**config.mk**
```make
export PLATFORM = asap7
export DESIGN_NAME = vector_operand_fetch
export DESIGN_NICKNAME = d
export VERILOG_FILES = /design/src/rtl/vector_operand_fetch.sv
export SDC_FILE = /design/constraint.sdc
export NUM_CORES = 1
export LEC_CHECK = 0
export CAP_MARGIN = 20
export CORE_UTILIZATION = 40
export CORNER = WC
export DETAILED_ROUTE_END_ITERATION = 6
export DONT_BUFFER_PORTS = 1
export GPL_TIMING_DRIVEN = 0
export PLACE_DENSITY = 0.69
export SKIP_CTS_REPAIR_TIMING = 1
export SYNTH_ARGS = -nofsm -noshare
export SYNTH_HDL_FRONTEND = slang
export SYNTH_SLANG_ARGS = --single-unit
export TNS_END_PERCENT = 5
```
**constraint.sdc**
```tcl
# times in ps, capacitances in fF
create_clock -name clock -period 845 [get_ports clock]
set_input_delay 42.25 -clock clock [delete_from_list [all_inputs] [get_ports clock]]
set_output_delay 42.25 -clock clock [all_outputs]
set_load 10 [all_outputs]
```
**src/rtl/vector_operand_fetch.sv**
```systemverilog
`timescale 1ns/1ps
`default_nettype none
// ============================================================================
// Module   : vector_operand_fetch
// Function : Sequential operand-read stage of the vector lane. Accepts one
//            issued instruction, reads v0 / vs1 / vs2 / vd through the single
//            synchronous register-file read port and presents the assembled
//            operand bundle on a valid/ready handshake.
// Revision : 1.0 - initial release
// ============================================================================
module vector_operand_fetch #(
  parameter int DATA_WIDTH     = 64,
  parameter int TAG_WIDTH      = 8,
  parameter int REG_ADDR_WIDTH = 5
) (
  input  logic                      clock,
  input  logic                      reset_n,
  // issue side
  input  logic                      issue_valid,
  output logic                      issue_ready,
  input  logic [REG_ADDR_WIDTH-1:0] issue_vs1,
  input  logic [REG_ADDR_WIDTH-1:0] issue_vs2,
  input  logic [REG_ADDR_WIDTH-1:0] issue_vd,
  input  logic                      issue_vm,
  input  logic [TAG_WIDTH-1:0]      issue_tag,
  // register-file read port
  output logic                      rf_read_enable,
  output logic [REG_ADDR_WIDTH-1:0] rf_read_address,
  input  logic [DATA_WIDTH-1:0]     rf_read_data,
  // operand bundle
  output logic                      operand_valid,
  input  logic                      operand_ready,
  output logic [DATA_WIDTH-1:0]     v0_data,
  output logic [DATA_WIDTH-1:0]     vs1_data,
  output logic [DATA_WIDTH-1:0]     vs2_data,
  output logic [DATA_WIDTH-1:0]     vd_old_data,
  output logic [TAG_WIDTH-1:0]      operand_tag,
  output logic [REG_ADDR_WIDTH-1:0] operand_vd,
  output logic                      operand_vm
);

  typedef enum logic [2:0] {
    IDLE     = 3'd0,
    READ_V0  = 3'd1,
    READ_VS1 = 3'd2,
    READ_VS2 = 3'd3,
    READ_VD  = 3'd4,
    DRAIN    = 3'd5,
    VALID    = 3'd6
  } state_t;

  // Which operand register the read issued last cycle will land in.
  typedef enum logic [2:0] {
    DST_NONE = 3'd0,
    DST_V0   = 3'd1,
    DST_VS1  = 3'd2,
    DST_VS2  = 3'd3,
    DST_VD   = 3'd4
  } dst_t;

  state_t state_q, state_d;
  dst_t   dst_q, dst_d;
  logic   accept;

  logic [REG_ADDR_WIDTH-1:0] vs1_idx_q;
  logic [REG_ADDR_WIDTH-1:0] vs2_idx_q;
  logic [REG_ADDR_WIDTH-1:0] vd_idx_q;
  logic [TAG_WIDTH-1:0]      tag_q;
  logic                      vm_q;

  logic [DATA_WIDTH-1:0] v0_q;
  logic [DATA_WIDTH-1:0] vs1_q;
  logic [DATA_WIDTH-1:0] vs2_q;
  logic [DATA_WIDTH-1:0] vd_old_q;

  // Handshake flags come from state alone so nothing from issue_valid or
  // operand_ready reaches an output combinationally.
  assign issue_ready   = (state_q == IDLE);
  assign operand_valid = (state_q == VALID);

  // Next-state, read-port drive and capture-destination decode.
  always_comb begin
    state_d         = state_q;
    dst_d           = DST_NONE;
    accept          = 1'b0;
    rf_read_enable  = 1'b0;
    rf_read_address = '0;
    case (state_q)
      IDLE: begin
        if (issue_valid) begin
          accept  = 1'b1;
          state_d = issue_vm ? READ_VS1 : READ_V0;
        end
      end
      READ_V0: begin
        rf_read_enable  = 1'b1;
        rf_read_address = '0;
        dst_d           = DST_V0;
        state_d         = READ_VS1;
      end
      READ_VS1: begin
        rf_read_enable  = 1'b1;
        rf_read_address = vs1_idx_q;
        dst_d           = DST_VS1;
        state_d         = READ_VS2;
      end
      READ_VS2: begin
        rf_read_enable  = 1'b1;
        rf_read_address = vs2_idx_q;
        dst_d           = DST_VS2;
        state_d         = READ_VD;
      end
      READ_VD: begin
        rf_read_enable  = 1'b1;
        rf_read_address = vd_idx_q;
        dst_d           = DST_VD;
        state_d         = DRAIN;
      end
      DRAIN: begin
        state_d = VALID;
      end
      VALID: begin
        if (operand_ready) begin
          state_d = IDLE;
        end
      end
      default: begin
        state_d = IDLE;
      end
    endcase
  end

  // State and capture-destination registers.
  always_ff @(posedge clock or negedge reset_n) begin
    if (!reset_n) begin
      state_q <= IDLE;
      dst_q   <= DST_NONE;
    end else begin
      state_q <= state_d;
      dst_q   <= dst_d;
    end
  end

  // Issue latch: register indices, tag and mask control captured at accept.
  always_ff @(posedge clock or negedge reset_n) begin
    if (!reset_n) begin
      vs1_idx_q <= '0;
      vs2_idx_q <= '0;
      vd_idx_q  <= '0;
      tag_q     <= '0;
      vm_q      <= 1'b0;
    end else if (accept) begin
      vs1_idx_q <= issue_vs1;
      vs2_idx_q <= issue_vs2;
      vd_idx_q  <= issue_vd;
      tag_q     <= issue_tag;
      vm_q      <= issue_vm;
    end
  end

  // Operand registers: read data lands one cycle after its read strobe;
  // an unmasked op gets an all-ones v0 at accept instead of a v0 read.
  always_ff @(posedge clock or negedge reset_n) begin
    if (!reset_n) begin
      v0_q     <= '0;
      vs1_q    <= '0;
      vs2_q    <= '0;
      vd_old_q <= '0;
    end else begin
      if (accept && issue_vm) begin
        v0_q <= '1;
      end
      case (dst_q)
        DST_V0:  v0_q     <= rf_read_data;
        DST_VS1: vs1_q    <= rf_read_data;
        DST_VS2: vs2_q    <= rf_read_data;
        DST_VD:  vd_old_q <= rf_read_data;
        default: ;
      endcase
    end
  end

  assign v0_data     = v0_q;
  assign vs1_data    = vs1_q;
  assign vs2_data    = vs2_q;
  assign vd_old_data = vd_old_q;
  assign operand_tag = tag_q;
  assign operand_vd  = vd_idx_q;
  assign operand_vm  = vm_q;

endmodule
`default_nettype wire

```
==> summary.md, run 1 <==
| Metric | Value |
|---|---|
| Starting Density | 0.4065 |
| Number of clock sinks seen by CTS | 286 |
| Cell type group with the largest total delay on the critical path | compound AO/OA/AOI/OAI gates |
| Max Freq | 1856 MHz |
| Largest buffer count on any clock path | 3 |
| Pre-Repair DR Iteration Count | 4 |
| Cell accounting for the most synthesized area | DFFASRHQNx1 |
| Period utilisation layout | 0.6378 |
| Netlist area before placement | 196.3 um2 |
| Slew Viols, Final | 0 |
| WL final | 5.997 mm |
| Crit-path slowest cell | DFFASRHQNx1 |
| Category of the critical setup timing path | reg -> out |
| Clock share of power | 0.112 |
| Sequential power share | 0.272 |
| Half-perimeter wire length after detailed placement | 4.123 mm |
| Count of synthesis-stage warnings from yosys | 1 |
| Grt total ovfl | 0 |
| Number of port buffers | 0 |
| Endpoint arrival time on the critical path | 497 ps |
| Hold Crit Class | in -> reg |
| Comb pwr share | 0.616 |
| Count of max-cap constraint violations | 0 |
| Critical path fanouts, max | 10 |
| Synth top area cells | DFFASRHQNx1 55%, AND4x1 6.7%, OA21x2 6.7%, OR4x1 6.7%, AO21x1 6.5% |
| Worst path buffer plus inverter count | 2 |
| Instance area at placement | 213.5 um2 |
| Worst-skew pair later-pin latency | 128 ps |
| Buffer type at the clock tree root | BUFx8 |
| Hold Worst Slack | 3.177 ps |
| Largest clock skew in the final design | 14.85 ps |
| Fraction of power spent switching nets | 0.5205 |
| Category of the worst setup path capture point | primary output |
| Post-Route Utilization | 0.5089 |
| Post-layout min period | 538.9 ps |
| Number of antenna cells inserted | 0 |
| Remaining design rule violation count | 0 |
| Routed via count | 15,910 |
| X dimension of the die | 24.16 um |
| Total track usage | 0.1101 |
| Cell variety after synth | 26 |
| Final setup vio count | 0 |
| Fin area | 245.8 um2 |
| Clock tree from TritonCTS | built |
| Async set-or-reset flop fraction in the synthesized netlist | 1.000 |
| Remaining antenna violation count after routing | 0 |
| Overall die area | 583.5 um2 |
| Final layout net count | 2,085 |
| Startpoint of the most critical hold path | rf_read_data[33] |
| Commonest cells in the netlist | 286 x DFFASRHQNx1, 279 x INVx1, 145 x AO21x1, 129 x AND4x1 |
| First-pass GRT wire length | 7.942 mm |
| Critical Path, Cell by Cell | BUFx2 -> INVx1 -> AO21x1 -> OAI22x1 |
| Number of vias per cell after detailed routing | 7.345 |
| Internal | 1.049 mW |
| Number of top-level pins | 370 |
| Setup repair after global routing missed its margin | no |
| Leakage power | 2385 nW |
| Power per cell area | 8920 nW/um2 |
| Beginning of the critical path | state_q[0] |
| Main flop type after synthesis | DFFASRHQNx1 |
| Area growth from synthesis to final layout | 25.19% |
| Number of clock buffers inserted by TritonCTS | 18 |
| Standard cell core area | 483.0 um2 |
| Remaining max-slew budget at the tightest pin | 0.1664 |
| Number of H-tree levels | 1 |
| Ratio of cells with drive above 1 in the final layout | 0.3523 |
| RD Place Congestion | 0.5708 |
| Result of the run | complete, no violations |
| Mean instance size in the synthesized netlist | 0.1447 um2 |
| Vias in the first global route | 12,400 |
| Delay of the slowest cell on the worst path | 107 ps |
| Launch instance of the worst register-to-register path | dst_q[1] |
| Actual transition at the worst max-transition pin | 266.8 ps |
| Cell with the most instances after synthesis | DFFASRHQNx1 |
| Chip Height | 24.16 um |
| Number of synthesized register bits | 286 |
| Startpoint Class | flip-flop |
| Gate Count Post-Synth | 1,357 |
| Rows | 81 |
| Clock slew at the register clock pins of the worst setup and hold paths | 23 ps |
| Iteration-0 DRC Markers | 443 |
| Register area share after synthesis | 0.5522 |
| Final Hold Fails | 0 |
| Per-cell routed wire length | 2.769 um |
| CP required | 803 ps |
| Power dissipated by switching net loads | 1.141 mW |
| Maximum vdd drop | 5922 uV |
| Yosys top cell area share | 0.5522 |
| Maximum number of pins on one net before global-route repair | 287 |
| Fin Setup TNS | 0 ps |
## layout by cell type (no fill, tap or decap), types with 4 or more instances in the layout
cell / netlist / final
AND2x2: 6 / 6
AND3x1: 4 / 4
AND4x1: 129 / 129
AO21x1: 145 / 145
AO21x2: 10 / 10
BUFx10: 0 / 4
BUFx12f: 7 / 7
BUFx16f: 0 / 16
BUFx2: 100 / 430
BUFx3: 18 / 18
BUFx8: 0 / 6
DFFASRHQNx1: 286 / 286
INVx1: 279 / 279
NOR2x1: 27 / 27
OA21x2: 128 / 128
OAI22x1: 5 / 5
OR2x2: 67 / 67
OR4x1: 128 / 128
TIEHIx1: 1 / 286
## metrics by stage
step                std cells  setup WS [ps]  total power, mW
detailed placement       1804          434.6            1.867
global placement         1804          441.7            1.857
floorplan                1642          483.6            1.739
global route             2166          290.8            2.249
CTS                      1835          304.8            2.111
finish                   2166          306.1            2.193
## state kept, by name, summed over array words and instances, names as in the netlist, 5 cells and up
| register | count |
|---|---|
| vs2_idx_q | 5 |
| operand_tag | 8 |
| v0_data | 64 |
| vs2_data | 64 |
| vd_old_data | 64 |
| operand_vd | 5 |
| vs1_idx_q | 5 |
| vs1_data | 64 |
## worst reg2reg max path, stage delays in order, from the launching register on
cell         delay, ps
DFFASRHQNx1        116
INVx2               29
BUFx2               68
BUFx2               71
AND4x1              53
BUFx2               27
AO21x1              23
BUFx2               29
## area by class of cell
| class | instances | area [um2] |
|---|---|---|
| timing repair buffer | 331 | 25.06 |
| buffer | 128 | 11.14 |
| tie | 286 | 12.51 |
| sequential | 286 | 108.4 |
| clock buffer | 27 | 6.867 |
| inverter | 280 | 12.26 |
| clock inverter | 4 | 0.3499 |
| multi-input combinational | 662 | 64.49 |
| tap | 162 | 4.724 |
| fill | 2253 | 237.2 |
## kinds of logic after synthesis
kind of cell,after synthesis,share of synthesized area
AOI/OAI and AO/OA,294,0.1440
and+or+nand+nor,367,0.1836
DFF,286,0.5522
other,1,0.0002228
xor gates and xnor gates,1,0.0008168
buffers and inverters,408,0.1192
## routing by layer
metal	vias to the layer above	GRT usage	wire, um
M6	0	0	1
M3	1561	0.2202	2905
M4	287	0.06245	1018
M1	5483	-	-
M5	4	0.02487	244
M7	-	0	0
M2	8575	0.2355	1828
## power groups by stage
stage / sequential, mW / clock [mW] / combinational [mW]
global route: 0.604 / 0.256 / 1.39
detailed placement: 0.603 / 0 / 1.26
finish: 0.597 / 0.245 / 1.35
CTS: 0.596 / 0.247 / 1.27
global placement: 0.601 / 0 / 1.26
floorplan: 0.595 / 0 / 1.14
## path summary, 6_finish.rpt
path,endpoint,slack (ps),cells after the start
hold reg to reg,vd_old_data[63],86,1
hold / removal,vs1_data[33],3,4
max in group asynchronous,v0_data[41],716,5
setup / recovery,rf_read_address[4],306,4
setup reg to reg,vs1_data[53],388,7
min in group asynchronous,vs2_data[17],18,5
No activity file was read; power rests on OpenSTA's default activity.
==> run 2, diff against run 1 <==
--- a/config.mk
+++ b/config.mk
@@ -5,13 +5,14 @@
 export SDC_FILE = /design/constraint.sdc
 export NUM_CORES = 1
 export LEC_CHECK = 0
+export ABC_AREA = 1
 export CAP_MARGIN = 20
 export CORE_UTILIZATION = 40
 export CORNER = WC
 export DETAILED_ROUTE_END_ITERATION = 6
 export DONT_BUFFER_PORTS = 1
 export GPL_TIMING_DRIVEN = 0
-export PLACE_DENSITY = 0.69
+export PLACE_DENSITY = 0.71
 export SKIP_CTS_REPAIR_TIMING = 1
 export SYNTH_ARGS = -nofsm -noshare
 export SYNTH_HDL_FRONTEND = slang
==> constraint.sdc (replaced) <==
# times in ps, capacitances in fF
create_clock -name clock -period 460 [get_ports clock]
set_input_delay 23 -clock clock [delete_from_list [all_inputs] [get_ports clock]]
set_output_delay 23 -clock clock [all_outputs]
set_load 10 [all_outputs]
==> run 2 against run 1 <==
Against the previous run: the flow now finishes with violations (hold timing); core utilization increased by 0.87 points; cell count fell by 0.78%; die area fell by 3.3%; largest power group unchanged; final area is 1.3% lower; synthesized cell count down 4.1%; critical path depth is the same.
==> summary.md, run 2 <==
| Metric | Value |
|---|---|
| Result of the run | finished, violations left |
| Failing checks | hold timing |
| Cell with the most instances after synthesis | INVx1 |
| Largest buffer count on any clock path | 3 (unchanged) |
| M3 WL | 2.325 mm (-20%) |
| Hold Crit Class | in -> reg |
| Number of port buffers | 0 (unchanged) |
| Buffer type at the clock tree root | BUFx8 |
| Power dissipated by switching net loads | 2.101 mW (+84%) |
| Final Hold Fails | 81 (+81) |
| Fraction of power spent switching nets | 0.5294 (+0.008876) |
| Overall die area | 564.0 um2 (-3.3%) |
| X dimension of the die | 23.75 um (-1.7%) |
| Endpoint arrival time on the critical path | 437 ps (-60 ps) |
| Starting Density | 0.4035 (-0.002958) |
| Power per cell area | 16,350 nW/um2 (+83%) |
| RD Place Congestion | 0.5896 (+3.3%) |
| First-pass GRT wire length | 6.574 mm (-17%) |
| Per-cell routed wire length | 2.229 um (-19%) |
| Maximum number of pins on one net before global-route repair | 287 (unchanged) |
| Commonest cells in the netlist | 343 x INVx1, 286 x DFFASRHQNx1, 135 x NOR2x1, 130 x AO21x1, 96 x NAND2x1 |
| Total design power | 3.968 mW (+81%) |
| Iteration-0 DRC Markers | 290 (-35%) |
| Flip-flop and latch area | 108.4 um2 (unchanged) |
| Async set-or-reset flop fraction in the synthesized netlist | 1.000 (unchanged) |
| Capturing element of the worst setup path | rf_read_enable |
| Grt total ovfl | 0 (unchanged) |
| Half-perimeter wire length after detailed placement | 3.251 mm (-21%) |
| Number of top-level pins | 370 (unchanged) |
| Leakage power | 2234 nW (-6.3%) |
| Chip Height | 23.75 um (-1.7%) |
| Worst reg2reg path depth | 8 (+1) |
| Category of the critical setup timing path | reg -> out |
| Critical path fanouts, max | 6 (-4) |
| Worst-skew pair later-pin latency | 126 ps (-2 ps) |
| Number of clock buffers inserted by TritonCTS | 18 (unchanged) |
| Clock slew at the register clock pins of the worst setup and hold paths | 22 ps (about the same) |
| Hold Worst Slack | -98.77 ps (-101.9 ps) |
| Standard cell core area | 468.9 um2 (-2.9%) |
| Netlist area before placement | 189.2 um2 (-3.6%) |
| Max Freq | 2174 MHz |
| Maximum vdd drop | 11,170 uV (+89%) |
| Synth top area cells | DFFASRHQNx1 57%, INVx1 7.9%, NOR2x1 6.2%, AO21x1 6.0%, OAI21x1 5.5% |
| Cell variety after synth | 25 (-3.8%) |
| Number of synthesized register bits | 286 (unchanged) |
| Clock tree from TritonCTS | built |
| Count of max-cap constraint violations | 0 (unchanged) |
| Internal | 1.865 mW (+78%) |
| Launch instance of the worst register-to-register path | state_q[2] |
| Setup slack on the worst flop-to-flop path | 29 ps (-359 ps) |
| Final setup vio count | 0 (unchanged) |
| Wire length the detailed router placed on M2 | 1.585 mm (-13%) |
| Period utilisation layout | 0.9998 |
| Sum of M4 wire segment lengths after detailed routing | 663 um (-35%) |
| Post-layout min period | 459.9 ps |
| Yosys top cell area share | 0.5730 (+0.02081) |
| Actual transition at the worst max-transition pin | 252.0 ps (-14.77 ps) |
| Routed via count | 13,730 (-14%) |
| WL final | 4.790 mm (-20%) |
| Sequential power share | 0.299 (+0.027) |
| CP required | 437 ps (-366 ps) |
| Final layout net count | 2,070 (-0.72%) |
| Cell accounting for the most synthesized area | DFFASRHQNx1 |
| Startpoint Class | flip-flop |
| Setup repair after global routing missed its margin | yes |
| Category of the worst setup path capture point | primary output |
| Ratio of cells with drive above 1 in the final layout | 0.2745 (-0.07779) |
| Remaining design rule violation count | 0 (unchanged) |
| Top library cells by usage in the layout, fill and taps aside | 385 x BUFx2, 341 x INVx1, 286 x DFFASRHQNx1, 286 x TIEHIx1, 133 x NOR2x1 |
| Remaining antenna violation count after routing | 0 (unchanged) |
| Multi-input gate area | 58.66 um2 (-9.0%) |
| Number of antenna cells inserted | 0 (unchanged) |
| Count of synthesis-stage warnings from yosys | 1 (unchanged) |
| Most common cell after layout, fill and taps aside | BUFx2 |
| Vias in the first global route | 11,130 (-10%) |
| Total track usage | 0.09214 (-0.01794) |
| Slew Viols, Final | 0 (unchanged) |
| Endpoint of the worst register-to-register path | v0_data[36] |
| Remaining max-slew budget at the tightest pin | 0.2125 (+0.04616) |
| Largest clock skew in the final design | 11.23 ps (-3.621 ps) |
| Mean instance size in the synthesized netlist | 0.1454 um2 (+0.52%) |
| Rows | 80 (-1.2%) |
| Main flop type after synthesis | DFFASRHQNx1 |
| Number of vias per cell after detailed routing | 6.388 (-13%) |
| Layout filler cell count | 2,129 (-5.5%) |
| Register area share after synthesis | 0.5730 (+0.02081) |
| Number of H-tree levels | 1 (unchanged) |
| Beginning of the critical path | state_q[2] |
| Number of clock sinks seen by CTS | 286 (unchanged) |
| Pre-Repair DR Iteration Count | 5 (+1) |
| Clock share of power | 0.114 (+0.002) |
| Gate Count Post-Synth | 1,301 (-4.1%) |
| Area growth from synthesis to final layout | 28.28% |
| Comb pwr share | 0.587 (-0.029) |
==> run 2: cell types whose count changed after synthesis, sizes merged, moves of 5 or more <==
| cell | before | now |
|---|---|---|
| AND4 | 129 | 0 |
| OA21 | 128 | 0 |
| OR4 | 128 | 5 |
| NOR2 | 27 | 135 |
| NAND2 | 3 | 97 |
| OAI21 | 0 | 89 |
| OR2 | 67 | 0 |
| INV | 280 | 345 |
| AOI21 | 2 | 65 |
| BUF | 128 | 65 |
| AND2 | 6 | 64 |
| AO21 | 155 | 130 |
| OAI22 | 5 | 0 |
==> run 2: area by class of cell <==
cell class / instances / area share
plain buffers: 65 / 0.03172
clock buffers: 26 / 0.02817
clock inverters: 5 / 0.002883
inverters: 345 / 0.06247
multi-input cells: 604 / 0.2417
flip-flops and latches: 286 / 0.4467
well taps: 160 / 0.01922
tie cells: 286 / 0.05154
repair buffers: 372 / 0.1157
==> run 2: kinds of logic after synthesis <==
family	after synthesis	synth area share
buffers and inverters	410	0.1202
and+or+nand+nor	316	0.1483
AOI/OAI and AO/OA	288	0.1583
DFF	286	0.5730
other	1	0.0002312
==> run 2: worst min path at each step <==
stage | start | end | slack [ps] | cells past startpoint
finish | issue_vs2[1] | vs2_idx_q[1] | -99 | 2
global route | rf_read_data[7] | vs2_data[7] | -105 | 1
CTS | reset_n | vs1_idx_q[0] | -135 | 0
detailed placement | reset_n | vs1_idx_q[0] | 0.6 | 0
global placement | reset_n | vs1_idx_q[0] | 0.7 | 0
floorplan | reset_n | dst_q[0] | -5 | 0
==> run 2: critical path, stage by stage, from the launching register on <==
cell and delay [ps]:
DFFASRHQNx1 113, BUFx3 47, NAND2x2 30, NOR2x2 31
OR3x2 89
==> run 2: power groups by stage <==
stage | Clock, mW | Combinational (mW) | Sequential, mW
final | 0.453 | 2.33 | 1.19
after detailed placement | 0 | 2.10 | 1.19
after global routing | 0.476 | 2.41 | 1.20
after global placement | 0 | 2.09 | 1.19
after floorplan | 0 | 1.94 | 1.17
after CTS | 0.458 | 2.11 | 1.18
==> run 2: metrics by stage <==
step | setup TNS (ps) | utilization | area [um2] | setup WS, ps | std cells
after CTS | -482.1 | 0.4562 | 213.9 | -87.57 | 1777
after floorplan | 0 | - | 201.7 | 80.41 | 1586
final | 0 | 0.5177 | 242.7 | 0.08601 | 2149
after global placement | 0 | 0.4401 | 206.4 | 53.74 | 1746
after global routing | -95.10 | 0.5177 | 242.7 | -18.36 | 2149
after detailed placement | 0 | 0.4401 | 206.4 | 53.53 | 1746
==> run 2: routing by layer <==
metal / part of all wire / track usage / vias up
M7: 0.00042 / 0 / -
M6: 0 / 0 / 2
M5: 0.044 / 0.02645 / 4
M4: 0.14 / 0.04627 / 258
M3: 0.49 / 0.1837 / 1076
M2: 0.33 / 0.1986 / 7504
M1: - / - / 4883
==> run 3, diff against run 2 <==
--- a/config.mk
+++ b/config.mk
@@ -7,12 +7,12 @@
 export LEC_CHECK = 0
 export ABC_AREA = 1
 export CAP_MARGIN = 20
-export CORE_UTILIZATION = 40
+export CORE_UTILIZATION = 28
 export CORNER = WC
 export DETAILED_ROUTE_END_ITERATION = 6
 export DONT_BUFFER_PORTS = 1
 export GPL_TIMING_DRIVEN = 0
-export PLACE_DENSITY = 0.71
+export PLACE_DENSITY = 0.57
 export SKIP_CTS_REPAIR_TIMING = 1
 export SYNTH_ARGS = -nofsm -noshare
 export SYNTH_HDL_FRONTEND = slang
==> constraint.sdc (replaced) <==
# times in ps, capacitances in fF
create_clock -name clock -period 422 [get_ports clock]
set_input_delay 21.1 -clock clock [delete_from_list [all_inputs] [get_ports clock]]
set_output_delay 21.1 -clock clock [all_outputs]
set_load 10 [all_outputs]
==> run 3 against run 2 <==
Against the previous run: hold slack better by 23 ps; sequential cell count unchanged; wire length up 9.1%; the flow finishes with violations (hold timing, slew limit, setup timing); setup slack worse by 55 ps; register-to-register slack worse by 36 ps; critical path depth unchanged; count of clock-buffer cells in the layout down 3; clock power up 7.3%; combinational power up 6%; core utilization down 15 points; total power up 7.2%.
==> summary.md, run 3 (synthesis results as in run 2) <==
| Metric | Value |
|---|---|
| Result of the run | finished, violations left |
| Failing checks | hold timing, slew limit, setup timing |
| Flip-flop and latch area | 108.4 um2 (unchanged) |
| Depth of the critical timing path with buffers and inverters included | 4 (unchanged) |
| Rows | 95 (+19%) |
| WL final | 5.228 mm (+9.1%) |
| Starting Density | 0.2846 (-0.1189) |
| Clock slew at the register clock pins of the worst setup and hold paths | 23 ps (about the same) |
| Sequential power share | 0.304 (+0.005) |
| Category of the critical setup timing path | reg -> out |
| Total design power | 4.252 mW (+7.2%) |
| Setup slack after placement | 16.08 ps (-37.45 ps) |
| Final setup margin | -54.60 ps (-54.69 ps) |
| Period utilisation layout | 1.129 |
| Multi-input gate area | 58.84 um2 (+0.32%) |
| Number of H-tree levels | 1 (unchanged) |
| X dimension of the die | 28.00 um (+18%) |
| Count of max-cap constraint violations | 0 (unchanged) |
| Placed insts | 1,824 (+4.5%) |
| Layout filler cell count | 3,053 (+43%) |
| Pre-Repair DR Iteration Count | 4 (-1) |
| Vias in the first global route | 11,120 (-0.15%) |
| Critical Path, Cell by Cell | BUFx3 -> NAND2x2 -> NOR2x2 -> OR3x2 |
| Power dissipated by switching net loads | 2.287 mW (+8.9%) |
| Final setup vio count | 47 (+47) |
| Category of the worst setup path capture point | primary output |
| RD Place Congestion | 0.5602 (-5.0%) |
| Number of clock buffers inserted by TritonCTS | 19 (+1) |
| Actual transition at the worst max-transition pin | 324.1 ps (+72.16 ps) |
| Hold Worst Slack | -76.14 ps (+22.63 ps) |
| Setup slack on the worst flop-to-flop path | -7 ps (-36 ps) |
| Capturing element of the worst setup path | rf_read_enable |
| Worst path buffer plus inverter count | 1 (unchanged) |
| Fin area | 246.3 um2 (+1.5%) |
| Endpoint of the worst register-to-register path | v0_data[37] |
| Top library cells by usage in the layout, fill and taps aside | 401 x BUFx2, 342 x INVx1, 286 x DFFASRHQNx1, 286 x TIEHIx1, 133 x NOR2x1 |
| Iteration-0 DRC Markers | 206 (-29%) |
| Remaining antenna violation count after routing | 0 (unchanged) |
| Clock tree from TritonCTS | built |
| Post-layout min period | 476.6 ps |
| Standard cell core area | 664.8 um2 (+42%) |
| Launch instance of the worst register-to-register path | state_q[2] |
| Number of vias per cell after detailed routing | 6.146 (-3.8%) |
| Number of top-level pins | 370 (unchanged) |
| Largest clock skew in the final design | 13.34 ps (+2.112 ps) |
| Critical path fanouts, max | 7 (+1) |
| Worst reg2reg path depth | 8 (unchanged) |
| Maximum number of pins on one net before global-route repair | 287 (unchanged) |
| Slew Viols, Final | 10 (+10) |
| Area growth from synthesis to final layout | 30.17% |
| Endpoint arrival time on the critical path | 456 ps (+19 ps) |
| Ratio of cells with drive above 1 in the final layout | 0.2826 (+0.008077) |
| CP required | 401 ps (-36 ps) |
| Number of clock sinks seen by CTS | 286 (unchanged) |
| Number of antenna cells inserted | 0 (unchanged) |
| Buffer type at the clock tree root | BUFx8 |
| Fraction of power spent switching nets | 0.5379 (+0.008506) |
| Per-cell routed wire length | 2.326 um (+4.3%) |
| Comb pwr share | 0.582 (-0.005) |
| Grt total ovfl | 0 (unchanged) |
| Cell type group with the largest total delay on the critical path | simple AND/OR/NAND/NOR gates |
| Internal | 1.963 mW (+5.2%) |
| Final Hold Fails | 31 (-62%) |
| Instance area at placement | 208.6 um2 (+1.1%) |
| Startpoint Class | flip-flop |
| Maximum vdd drop | 6519 uV (-42%) |
| Delay of the slowest cell on the worst path | 118 ps (+6 ps) |
| Power per cell area | 17,260 nW/um2 (+5.6%) |
| Remaining design rule violation count | 0 (unchanged) |
| Most common cell after layout, fill and taps aside | BUFx2 |
| Chip Height | 28.00 um (+18%) |
| Remaining max-slew budget at the tightest pin | -0.01294 (-0.2255) |
| Leakage power | 2250 nW (+0.71%) |
| Clock share of power | 0.114 (about the same) |
| First-pass GRT wire length | 7.121 mm (+8.3%) |
| Overall die area | 783.7 um2 (+39%) |
| Final layout net count | 2,090 (+0.97%) |
| Beginning of the critical path | state_q[2] |
| Worst-skew pair later-pin latency | 129 ps (+3 ps) |
| Largest buffer count on any clock path | 3 (unchanged) |
| Count of non-filler cells in the finished layout | 2,248 (+4.6%) |
| Max Freq | 2098 MHz |
| Crit-path slowest cell | DFFASRHQNx1 |
| Setup repair after global routing missed its margin | yes |
| Half-perimeter wire length after detailed placement | 3.668 mm (+13%) |
| Total track usage | 0.07308 (-0.01906) |
| Routed via count | 13,820 (+0.66%) |
| Number of port buffers | 0 (unchanged) |
| Hold Crit Class | in -> reg |
## run 3: power by group through the flow
stage	sequential, mW	combinational, mW	clock (mW)
2_1_floorplan	1.27	2.12	0
3_3_place_gp	1.30	2.30	0
3_5_place_dp	1.30	2.31	0
4_1_cts	1.29	2.31	0.494
5_1_grt	1.31	2.57	0.514
6_report	1.29	2.47	0.486
## run 3: metrics by stage
step / setup TNS (ps) / utilization
2_1_floorplan: 0 / -
3_3_place_gp: 0 / 0.3138
3_5_place_dp: 0 / 0.3138
4_1_cts: -787.2 / 0.3244
5_1_grt: -1353 / 0.3705
6_report: -424.8 / 0.3705
## run 3: worst register-to-register path: cells and delay by family (launching register included)
| family | cells | stage delay (ps) |
|---|---|---|
| buffers and inverters | 4 | 189 |
| DFF | 1 | 113 |
| and+or+nand+nor | 2 | 49 |
| AOI/OAI and AO/OA | 2 | 42 |
## run 3: layout make-up
class / instances / share of cell area
flip-flops and latches: 286 / 0.4402
multi-input cells: 604 / 0.2389
repair buffers: 391 / 0.1198
inverters: 345 / 0.06156
tie cells: 286 / 0.05079
plain buffers: 65 / 0.03190
well taps: 238 / 0.02818
clock buffers: 23 / 0.02510
clock inverters: 10 / 0.003611
## run 3: worst min-delay path by stage
stage / from / endpoint / slack [ps] / cells past startpoint
after floorplan: reset_n / dst_q[0] / -7 / 0
after global placement: reset_n / vs2_idx_q[0] / 0.2 / 0
after detailed placement: reset_n / vs2_idx_q[0] / -0.4 / 0
after CTS: reset_n / vs2_idx_q[0] / -140 / 0
after global routing: issue_vs2[1] / vs2_idx_q[1] / -84 / 3
final: issue_vs2[1] / vs2_idx_q[1] / -76 / 3
## run 3: per-layer routing
| layer | wire (um) | up-vias | GRT usage |
|---|---|---|---|
| M1 | - | 4923 | - |
| M2 | 1814 | 7679 | 0.1550 |
| M3 | 2486 | 978 | 0.1415 |
| M4 | 652 | 237 | 0.03967 |
| M5 | 274 | 0 | 0.02401 |
| M6 | 0 | 0 | 0 |
| M7 | 0 | - | 0 |
